**config.mk**
```make
export PLATFORM = ihp-sg13g2
export DESIGN_NAME = bcd_stopwatch
export DESIGN_NICKNAME = d
export VERILOG_FILES = /design/src/rtl/stopwatch_pkg.sv /design/src/rtl/key_cond.sv /design/src/rtl/bcd_stopwatch.sv
export SDC_FILE = /design/constraint.sdc
export NUM_CORES = 1
export LEC_CHECK = 0
export ABC_AREA = 1
export BUFFER_PORTS_ARGS = -buffer_cell sg13g2_buf_1
export CAP_MARGIN = 20
export CORE_MARGIN = 20
export CORE_UTILIZATION = 60
export CTS_CLUSTER_SIZE = 5
export DETAILED_ROUTE_END_ITERATION = 8
export PLACE_DENSITY = 0.94
export SLEW_MARGIN = 20
export SYNTH_ARGS = -nofsm -noshare
export SYNTH_HDL_FRONTEND = slang
export SYNTH_SLANG_ARGS = --single-unit
```
**constraint.sdc**
```tcl
create_clock -name clk -period 7.7 [get_ports clk]
set_input_delay 0.385 -clock clk [delete_from_list [all_inputs] [get_ports clk]]
set_output_delay 0.385 -clock clk [all_outputs]
set_load 0.01 [all_outputs]
```
**src/rtl/stopwatch_pkg.sv**
```systemverilog
// Shared types for the mm:ss BCD stopwatch: FSM states, BCD digit type,
// digit limits and a saturating-wrap digit step helper.
// Imported by the key conditioner and the stopwatch top.
package stopwatch_pkg;

  typedef enum logic [1:0] {
    IDLE  = 2'd0,
    RUN   = 2'd1,
    PAUSE = 2'd2
  } sw_state_t;

  typedef logic [3:0] bcd_t;

  localparam bcd_t SEC_TENS_MAX = 4'd5;
  localparam bcd_t MIN_TENS_MAX = 4'd5;
  localparam bcd_t UNITS_MAX    = 4'd9;

  // Four displayed digits, most significant first.
  typedef struct packed {
    bcd_t min_tens;
    bcd_t min_ones;
    bcd_t sec_tens;
    bcd_t sec_ones;
  } mmss_t;

  // Advance one digit; anything at or above the limit rolls to zero so an
  // out-of-range value can never persist.
  function automatic bcd_t bcd_step(input bcd_t d, input bcd_t lim);
    return (d >= lim) ? 4'd0 : d + 4'd1;
  endfunction

endpackage

```
**src/rtl/key_cond.sv**
```systemverilog
// Push-button conditioner: polarity normalise, synchronise, rising-edge detect.
// Press pulse appears SYNC_STAGES+1 clk after the pin edge (one-cycle pulse).
// After an accepted press, further edges are ignored for DEBOUNCE_CYCLES clk.
module key_cond
  import stopwatch_pkg::*;
#(
  parameter int SYNC_STAGES     = 2,
  parameter int DEBOUNCE_CYCLES = 1000000,
  parameter bit ACTIVE_LOW      = 1'b1
) (
  input  logic clk,
  input  logic rst,
  input  logic i_key,
  output logic o_press
);

  localparam int CW = $clog2(DEBOUNCE_CYCLES + 1);

  logic [SYNC_STAGES-1:0] r_sync;
  logic                   r_prev;
  logic [CW-1:0]          r_lock;
  logic                   w_norm;
  logic                   w_edge;

  // Normalise before the synchronizer so a cleared chain means "not pressed".
  assign w_norm  = ACTIVE_LOW ? ~i_key : i_key;
  assign w_edge  = r_sync[SYNC_STAGES-1] & ~r_prev;
  assign o_press = w_edge & (r_lock == '0);

  // Synchronizer chain and edge-history register.
  always_ff @(posedge clk or posedge rst) begin
    if (rst) begin
      r_sync <= '0;
      r_prev <= 1'b0;
    end else begin
      r_sync <= {r_sync[SYNC_STAGES-2:0], w_norm};
      r_prev <= r_sync[SYNC_STAGES-1];
    end
  end

  // Lockout: reload on an accepted press, otherwise count down to zero.
  always_ff @(posedge clk or posedge rst) begin
    if (rst) begin
      r_lock <= '0;
    end else if (o_press) begin
      r_lock <= CW'(DEBOUNCE_CYCLES);
    end else if (r_lock != '0) begin
      r_lock <= r_lock - CW'(1);
    end
  end

endmodule

```
**src/rtl/bcd_stopwatch.sv**
```systemverilog
// mm:ss BCD stopwatch: start/pause FSM, 00:00-59:59 cascade, lap snapshot.
// Count updates SYNC_STAGES+1 clk after a tick/key edge; digits one clk later.
// No backpressure: every conditioned event is consumed in the cycle it occurs.
module bcd_stopwatch
  import stopwatch_pkg::*;
#(
  parameter int SYNC_STAGES     = 2,
  parameter int DEBOUNCE_CYCLES = 1000000,
  parameter int KEY_ACTIVE_LOW  = 1
) (
  input  logic       clk,
  input  logic       rst,
  input  logic       tick_in,
  input  logic       key_start,
  input  logic       key_clear,
  input  logic       key_lap,
  output logic [3:0] sec_ones,
  output logic [3:0] sec_tens,
  output logic [3:0] min_ones,
  output logic [3:0] min_tens,
  output logic       running,
  output logic       lap_active,
  output logic       wrap
);

  logic [SYNC_STAGES-1:0] r_tick_sync;
  logic                   r_tick_prev;
  logic                   w_tick;
  logic                   w_start;
  logic                   w_clear;
  logic                   w_lap;

  sw_state_t r_state, w_state_nxt;
  mmss_t     r_cnt, w_cnt_nxt;
  mmss_t     r_snap, w_snap_nxt;
  logic      r_lap, w_lap_nxt;
  logic      r_wrap_evt, w_wrap_nxt;
  mmss_t     w_inc;
  logic      w_inc_wrap;

  mmss_t     r_disp;
  logic      r_lap_out;
  logic      r_wrap_out;

  // Tick path: synchronizer and edge detect only; the divider output is clean.
  always_ff @(posedge clk or posedge rst) begin
    if (rst) begin
      r_tick_sync <= '0;
      r_tick_prev <= 1'b0;
    end else begin
      r_tick_sync <= {r_tick_sync[SYNC_STAGES-2:0], tick_in};
      r_tick_prev <= r_tick_sync[SYNC_STAGES-1];
    end
  end

  assign w_tick = r_tick_sync[SYNC_STAGES-1] & ~r_tick_prev;

  key_cond #(
    .SYNC_STAGES    (SYNC_STAGES),
    .DEBOUNCE_CYCLES(DEBOUNCE_CYCLES),
    .ACTIVE_LOW     (KEY_ACTIVE_LOW != 0)
  ) u_key_start (
    .clk    (clk),
    .rst    (rst),
    .i_key  (key_start),
    .o_press(w_start)
  );

  key_cond #(
    .SYNC_STAGES    (SYNC_STAGES),
    .DEBOUNCE_CYCLES(DEBOUNCE_CYCLES),
    .ACTIVE_LOW     (KEY_ACTIVE_LOW != 0)
  ) u_key_clear (
    .clk    (clk),
    .rst    (rst),
    .i_key  (key_clear),
    .o_press(w_clear)
  );

  key_cond #(
    .SYNC_STAGES    (SYNC_STAGES),
    .DEBOUNCE_CYCLES(DEBOUNCE_CYCLES),
    .ACTIVE_LOW     (KEY_ACTIVE_LOW != 0)
  ) u_key_lap (
    .clk    (clk),
    .rst    (rst),
    .i_key  (key_lap),
    .o_press(w_lap)
  );

  // BCD cascade: live count plus one second, with carry ripple and 59:59 wrap flag.
  always_comb begin
    w_inc      = r_cnt;
    w_inc_wrap = 1'b0;
    w_inc.sec_ones = bcd_step(r_cnt.sec_ones, UNITS_MAX);
    if (r_cnt.sec_ones >= UNITS_MAX) begin
      w_inc.sec_tens = bcd_step(r_cnt.sec_tens, SEC_TENS_MAX);
      if (r_cnt.sec_tens >= SEC_TENS_MAX) begin
        w_inc.min_ones = bcd_step(r_cnt.min_ones, UNITS_MAX);
        if (r_cnt.min_ones >= UNITS_MAX) begin
          w_inc.min_tens = bcd_step(r_cnt.min_tens, MIN_TENS_MAX);
          if (r_cnt.min_tens >= MIN_TENS_MAX) begin
            w_inc_wrap = 1'b1;
          end
        end
      end
    end
  end

  // Next state: clear beats tick beats start; a tick in RUN is counted even
  // if start moves us to PAUSE in the same cycle.
  always_comb begin
    w_state_nxt = r_state;
    w_cnt_nxt   = r_cnt;
    w_snap_nxt  = r_snap;
    w_lap_nxt   = r_lap;
    w_wrap_nxt  = 1'b0;
    if (w_clear) begin
      w_state_nxt = IDLE;
      w_cnt_nxt   = '0;
      w_lap_nxt   = 1'b0;
    end else begin
      if (w_tick && (r_state == RUN)) begin
        w_cnt_nxt  = w_inc;
        w_wrap_nxt = w_inc_wrap;
      end
      if (w_start) begin
        case (r_state)
          IDLE:    w_state_nxt = RUN;
          RUN:     w_state_nxt = PAUSE;
          PAUSE:   w_state_nxt = RUN;
          default: w_state_nxt = IDLE;
        endcase
      end
      // Snapshot the pre-tick count when the freeze engages.
      if (w_lap && (r_state != IDLE)) begin
        w_lap_nxt = ~r_lap;
        if (!r_lap) begin
          w_snap_nxt = r_cnt;
        end
      end
    end
  end

  // State, live count, snapshot and lap registers.
  always_ff @(posedge clk or posedge rst) begin
    if (rst) begin
      r_state    <= IDLE;
      r_cnt      <= '0;
      r_snap     <= '0;
      r_lap      <= 1'b0;
      r_wrap_evt <= 1'b0;
    end else begin
      r_state    <= w_state_nxt;
      r_cnt      <= w_cnt_nxt;
      r_snap     <= w_snap_nxt;
      r_lap      <= w_lap_nxt;
      r_wrap_evt <= w_wrap_nxt;
    end
  end

  // Output stage: digits, freeze flag and wrap pulse all move together.
  always_ff @(posedge clk or posedge rst) begin
    if (rst) begin
      r_disp     <= '0;
      r_lap_out  <= 1'b0;
      r_wrap_out <= 1'b0;
    end else begin
      r_disp     <= r_lap ? r_snap : r_cnt;
      r_lap_out  <= r_lap;
      r_wrap_out <= r_wrap_evt;
    end
  end

  assign sec_ones   = r_disp.sec_ones;
  assign sec_tens   = r_disp.sec_tens;
  assign min_ones   = r_disp.min_ones;
  assign min_tens   = r_disp.min_tens;
  assign running    = (r_state == RUN);
  assign lap_active = r_lap_out;
  assign wrap       = r_wrap_out;

endmodule

```
==> results of run 1 <==
==> stage by stage <==
stage | std cells | util [%] | worst slack, ns | total power (uW)
floorplan | 547 | - | 4.98 | 1140
global placement | 588 | 62.9 | 5.57 | 1160
detailed placement | 588 | 62.9 | 5.39 | 1170
CTS | 641 | 68.5 | 5.33 | 1670
global route | 641 | 68.5 | 5.09 | 1720
finish | 641 | 68.5 | 5.28 | 1670
==> state kept, by name, summed over array words and instances (netlist names), 4 cells and up <==
signal,count
u_key_clear.r_lock,20
u_key_lap.r_lock,20
u_key_start.r_lock,20
r_snap,16
r_cnt,14
min_ones,4
min_tens,4
sec_ones,4
sec_tens,4
==> report_power, final <==
group / switching [uW] / internal, uW
sequential: 42.9 / 1010
combinational: 67.4 / 50.7
clock: 188 / 310
==> worst max-delay path, stage by stage (launching register included) <==
cell	delay, ns
dfrbpq_1	0.20
nor2_1	0.13
nand3_1	0.15
nor3_1	0.17
nand4_1	0.22
nor3_1	0.17
nand4_1	0.42
nand3_1	0.38
buf_1	0.30
nand2_2	0.11
nand2_2	0.04
==> worst max-delay path by stage <==
stage                             to  slack [ns]  depth (start not counted)
final                      r_snap[2]        5.28                         10
after detailed placement  r_snap[10]        5.39                         11
after global routing      r_snap[10]        5.09                         10
after global placement    r_snap[10]        5.57                         11
after floorplan           lap_active        4.98                          1
after CTS                 r_snap[10]        5.33                         11
==> kinds of logic after synthesis <==
family	count (synthesis)	share of synthesized area, %
AOI/OAI and AO/OA	76	7.26
and+or+nand+nor	236	21.2
buffers and inverters	89	5.94
xor gates and xnor gates	21	3.13
muxes	1	0.186
DFF	124	62.3
==> synth_stat cells (all sizes together), types with 4 or more instances <==
cell    number
dfrbpq     124
nand2      105
inv         76
nor2        49
o21ai       44
a21oi       27
nand4       24
nor3        19
xnor2       17
nand3       16
buf         13
nand2b      13
a21o         5
nor2b        5
xor2         4
==> final cells by class <==
cell class                 instances  area, um^2  area share [%]
clock buffer                      49         856            7.89
clock inverter                     4        21.8           0.200
inverter                          76         419            3.86
multi-input combinational        334        3100            28.5
sequential                       124        6070            55.9
timing repair buffer              54         392            3.61
==> routing by layer <==
layer	up-vias	wire [um]	part of all wire, %
Metal5	-	0	0
Metal4	0	980	6.1
Metal3	180	6070	38
Metal2	1907	8960	56
Metal1	2057	-	-
==> results.json, run 1 <==
{
  "reg2reg_to": "r_snap[2]",
  "antenna_cells": 0,
  "busiest_layer": "Metal2",
  "grt_pass1_wl_mm": 26.0,
  "r2r_cells": 10,
  "cts.clk_slew.worst_paths_ns": 0.04,
  "port_buffers": 24,
  "cts_tree": "built",
  "ir_drop_mv": 2.87,
  "drive_gt1_share_pct": 13.1,
  "min-delay-start": "tick_in",
  "dieArea_um2": 28000,
  "grt.metal2_usage_pct": 22.2,
  "synth_top_cell_by_area": "dfrbpq_1",
  "worst_setup_path_start_kind": "flip-flop",
  "metal4_usage_pct": 0.600,
  "violations": "fanout limit",
  "fmax_ghz": 0.414,
  "required_ns": 8.01,
  "finalSetupTns_ns": 0,
  "post-dp-hpwl_mm": 11.2,
  "grt_max_degree": 17,
  "critPathLaunch": "u_key_clear.r_lock[0]",
  "place.gp.congestion": 0.468,
  "cts_setup_buffers": 0,
  "layout_common_cells": "124 x dfrbpq_1, 85 x nand2_1, 79 x inv_1, 54 x buf_1",
  "num_rows": 33,
  "clock_path_buffers": 3,
  "final_area_um2": 10900,
  "crit_type": "flip-flop to flip-flop",
  "grt_pass1_vias": 4110,
  "wl_mm": 16.0,
  "endpoint_kind": "flip-flop",
  "clkSinkCount": 124,
  "layout_commonest_cell": "dfrbpq_1",
  "coreArea_um2": 15900,
  "track_usage_pct": 7.99,
  "die_height_um": 167,
  "r2r_setup_slack_ns": 5.28,
  "ios": 25,
  "hold_ws_ns": 0.0457,
  "area_growth_pct": 11.4,
  "slew_headroom_pct": 82.1,
  "fin_worst_skew_ns": 0.00692,
  "timing.final.crit_period_ns": 2.42,
  "wl_per_cell_um": 25.0,
  "synthFlopType": "dfrbpq_1",
  "cellLeakagePower_uw": 0.386,
  "vias_per_cell": 6.46,
  "synthCells": 547,
  "rr_startpoint": "u_key_clear.r_lock[0]",
  "hold_viol": 0,
  "htreeDepth": 5,
  "overflow": 0,
  "insertion_delay_ns": 0.43,
  "cts_buffers": 49,
  "start_util_pct": 61.5,
  "synthTopCellsByArea": "dfrbpq_1 62%, nand2_1 6.3%, inv_1 4.2%",
  "tap_cells": 0,
  "die_w_um": 167,
  "hp-class": "primary input to flip-flop",
  "rsz0062_at_grt": "false",
  "finalMaxSlewViolations": 0,
  "syn_nets": 553,
  "post_cts_resized": 0,
  "use_metal3_pct": 10.6,
  "drt_iter0_drc": 292,
  "worst_pin_slew_ns": 0.448,
  "ys_types": 28,
  "synth_seq_cells": 124,
  "power.density_nw_per_um2": 153,
  "setup_viol": 0,
  "nFillCells": 686,
  "synth_area_per_cell_um2": 17.8,
  "drv_fanout": 1,
  "critPathMaxFanout": 8,
  "fin_nets": 645,
  "dr.pass1.iters": 4,
  "antenna_found_initial": 0,
  "hold_path_end": "r_tick_sync[0]",
  "yosysTopAreaCellShare_pct": 62.3,
  "vias": 4144,
  "drc_errors": 0,
  "cts-root-buf": "buf_4",
  "synth_area_um2": 9750,
  "status": "finished, violations left",
  "ys_seq_area_share_pct": 62.3,
  "antenna_left": 0,
  "ys_warn_count": 1,
  "post_dp_cell_area_um2": 9980,
  "hold_depth": 1,
  "period_share_pct": 31.4,
  "arrival_ns": 2.73,
  "holdBufCountCts": 0,
  "drv_cap": 0
}
Power figures use the tool's default switching activity.
==> run 2, diff against run 1 <==
CORE_UTILIZATION = 54   (was 60)
PLACE_DENSITY = 0.9   (was 0.94)
clock period = 2.2 ns   (was 7.7 ns; I/O delays follow)
==> run 2 against run 1 <==
Effect of this change:
- the run still ends with fanout limit unresolved
- clock skew grew 0.0039 ns
- worst hold slack gained 0.10 ns
- clock-buffer cell count is the same
- via count grew 0.84%
- core utilization shrank 4.2 points
- cell area grew 1.8%
- critical path depth grew 2
- sequential cell count is the same
- sequential share of layout area shrank 1.0 points
- non-clock buffer count grew 17
- largest power group unchanged
==> results.json, run 2 (same netlist as run 1, synthesis figures left out) <==
{
  "drv_cap": 0,
  "start_util_pct": 56.7,
  "period_share_pct": 91.7,
  "worst_pin_slew_ns": 0.400,
  "insertion_delay_ns": 0.43,
  "slowest_delay_ns": 0.19,
  "clkSinkCount": 124,
  "p_seq_share_pct": 62.9,
  "slew_headroom_pct": 84.1,
  "vias": 4179,
  "grt_pass1_wl_mm": 26.2,
  "htreeDepth": 5,
  "dieArea_um2": 30400,
  "place.gp.congestion": 0.469,
  "crit_buf_inv": 3,
  "track_usage_pct": 7.32,
  "grt.metal2_usage_pct": 20.0,
  "cts.clk_slew.worst_paths_ns": 0.04,
  "p_sw_uw": 1050,
  "crit_type": "flip-flop to flip-flop",
  "hold_ws_ns": 0.147,
  "critPathMaxFanout": 8,
  "cp.depth": 12,
  "clock_path_buffers": 3,
  "hold_viol": 0,
  "worst_setup_path_start_kind": "flip-flop",
  "drv_fanout": 1,
  "drive_gt1_share_pct": 13.5,
  "layout_commonest_cell": "dfrbpq_1",
  "port_buffers": 24,
  "vias_per_cell": 6.35,
  "reg_top3": "u_key_clear.r_lock (20), u_key_lap.r_lock (20), u_key_start.r_lock (20)",
  "busiest_layer": "Metal2",
  "layout_common_cells": "124 x dfrbpq_1, 85 x nand2_1, 78 x inv_1, 63 x buf_1",
  "required_ns": 2.49,
  "wl_mm": 16.3,
  "switching_share_pct": 18.0,
  "finalSetupTns_ns": 0,
  "setup_viol": 0,
  "cts_buffers": 49,
  "timing.final.crit_period_ns": 2.02,
  "fmax_ghz": 0.496,
  "endpoint_kind": "flip-flop",
  "drc_errors": 0,
  "drt_iter0_drc": 194,
  "tap_cells": 0,
  "die_height_um": 174,
  "hp-class": "primary input to flip-flop",
  "cellLeakagePower_uw": 0.461,
  "slowest_stage": "dfrbpq_1",
  "status": "finished, violations left",
  "antenna_cells": 0,
  "worstPathCellList": "nor2_1, nand3_1, nor3_1, nand4_1, buf_2, nor3_2, nand4_1, buf_1, buf_1, nand2_1, nand4_1, o21ai_1",
  "antenna_found_initial": 0,
  "p_comb_share_pct": 7.2,
  "wl_per_cell_um": 24.7,
  "internal-power_uw": 4790,
  "crit_top_cell": "nand4_1",
  "fin_nets": 662,
  "cts-root-buf": "buf_4",
  "fin_worst_skew_ns": 0.0108,
  "grt_max_degree": 17,
  "overflow": 0,
  "violations": "fanout limit",
  "grt_pass1_vias": 4129,
  "die_w_um": 174,
  "ir_drop_mv": 8.32,
  "post-dp-hpwl_mm": 11.0,
  "metal4_usage_pct": 0.369,
  "critPathTopFamily": "simple AND/OR/NAND/NOR gates",
  "clkPwrFrac_pct": 29.9,
  "power.density_nw_per_um2": 528,
  "ios": 25,
  "hold_depth": 3,
  "coreArea_um2": 17200,
  "area_growth_pct": 13.4,
  "antenna_left": 0,
  "r2r_cells": 12,
  "finalMaxSlewViolations": 0,
  "rsz0062_at_grt": "false",
  "arrival_ns": 2.31,
  "cts_tree": "built",
  "dr.pass1.iters": 5,
  "use_metal3_pct": 10.1,
  "num_rows": 34
}
run 2: stage by stage:
stage	setup slack (ns)	utilization [%]	instance area [um^2]	total power, uW	cells
after floorplan	0.498	-	9750	3970	547
after global placement	0.361	58.3	10000	4060	594
after detailed placement	0.201	58.3	10000	4100	594
after CTS	0.113	63.8	11000	5840	652
after global routing	0.0218	64.3	11100	6030	658
final	0.182	64.3	11100	5840	658
run 2: worst min-delay path, cell delays in order:
cell	delay, ns
dlygate4sd3_1	0.34
buf_1	0.06
inv_1	0.03
run 2: what timing repair did:
item	in CTS	in global routing
setup buffers	0	6
gates resized for setup	0	1
hold buffers	5	0
endpoints found under the setup margin	0	23
endpoints found under the hold margin	6	0
run 2: power by group through the flow:
stage	Sequential [uW]	Combinational [uW]	Clock (uW)
floorplan	3670	297	0
global placement	3680	374	0
detailed placement	3700	402	0
CTS	3670	420	1750
global route	3700	465	1870
finish	3670	420	1740
run 2: layout make-up:
type	count	area, um^2
timing repair buffer	71	581
clock buffer	49	856
inverter	76	421
clock inverter	4	21.8
sequential	124	6070
multi-input combinational	334	3100
fill	784	6150
run 2: routing by layer:
layer   vias to the layer above  wire length (um)
Metal1                     2088                 -
Metal2                     1920              9070
Metal3                      171              6190
Metal4                        0              1000
Metal5                        -                 0
run 2: final timing paths:
kind / start / endpoint / slack (ns)
min in group asynchronous: rst / u_key_start.r_lock[2] / 0.33
hold / removal: key_start / u_key_start.r_sync[0] / 0.15
hold reg to reg: u_key_lap.r_sync[0] / u_key_lap.r_sync[1] / 0.19
max in group asynchronous: rst / min_ones[1] / 1.12
setup reg to reg: u_key_clear.r_lock[0] / r_cnt[1] / 0.18
setup / recovery: u_key_clear.r_lock[0] / r_cnt[1] / 0.18
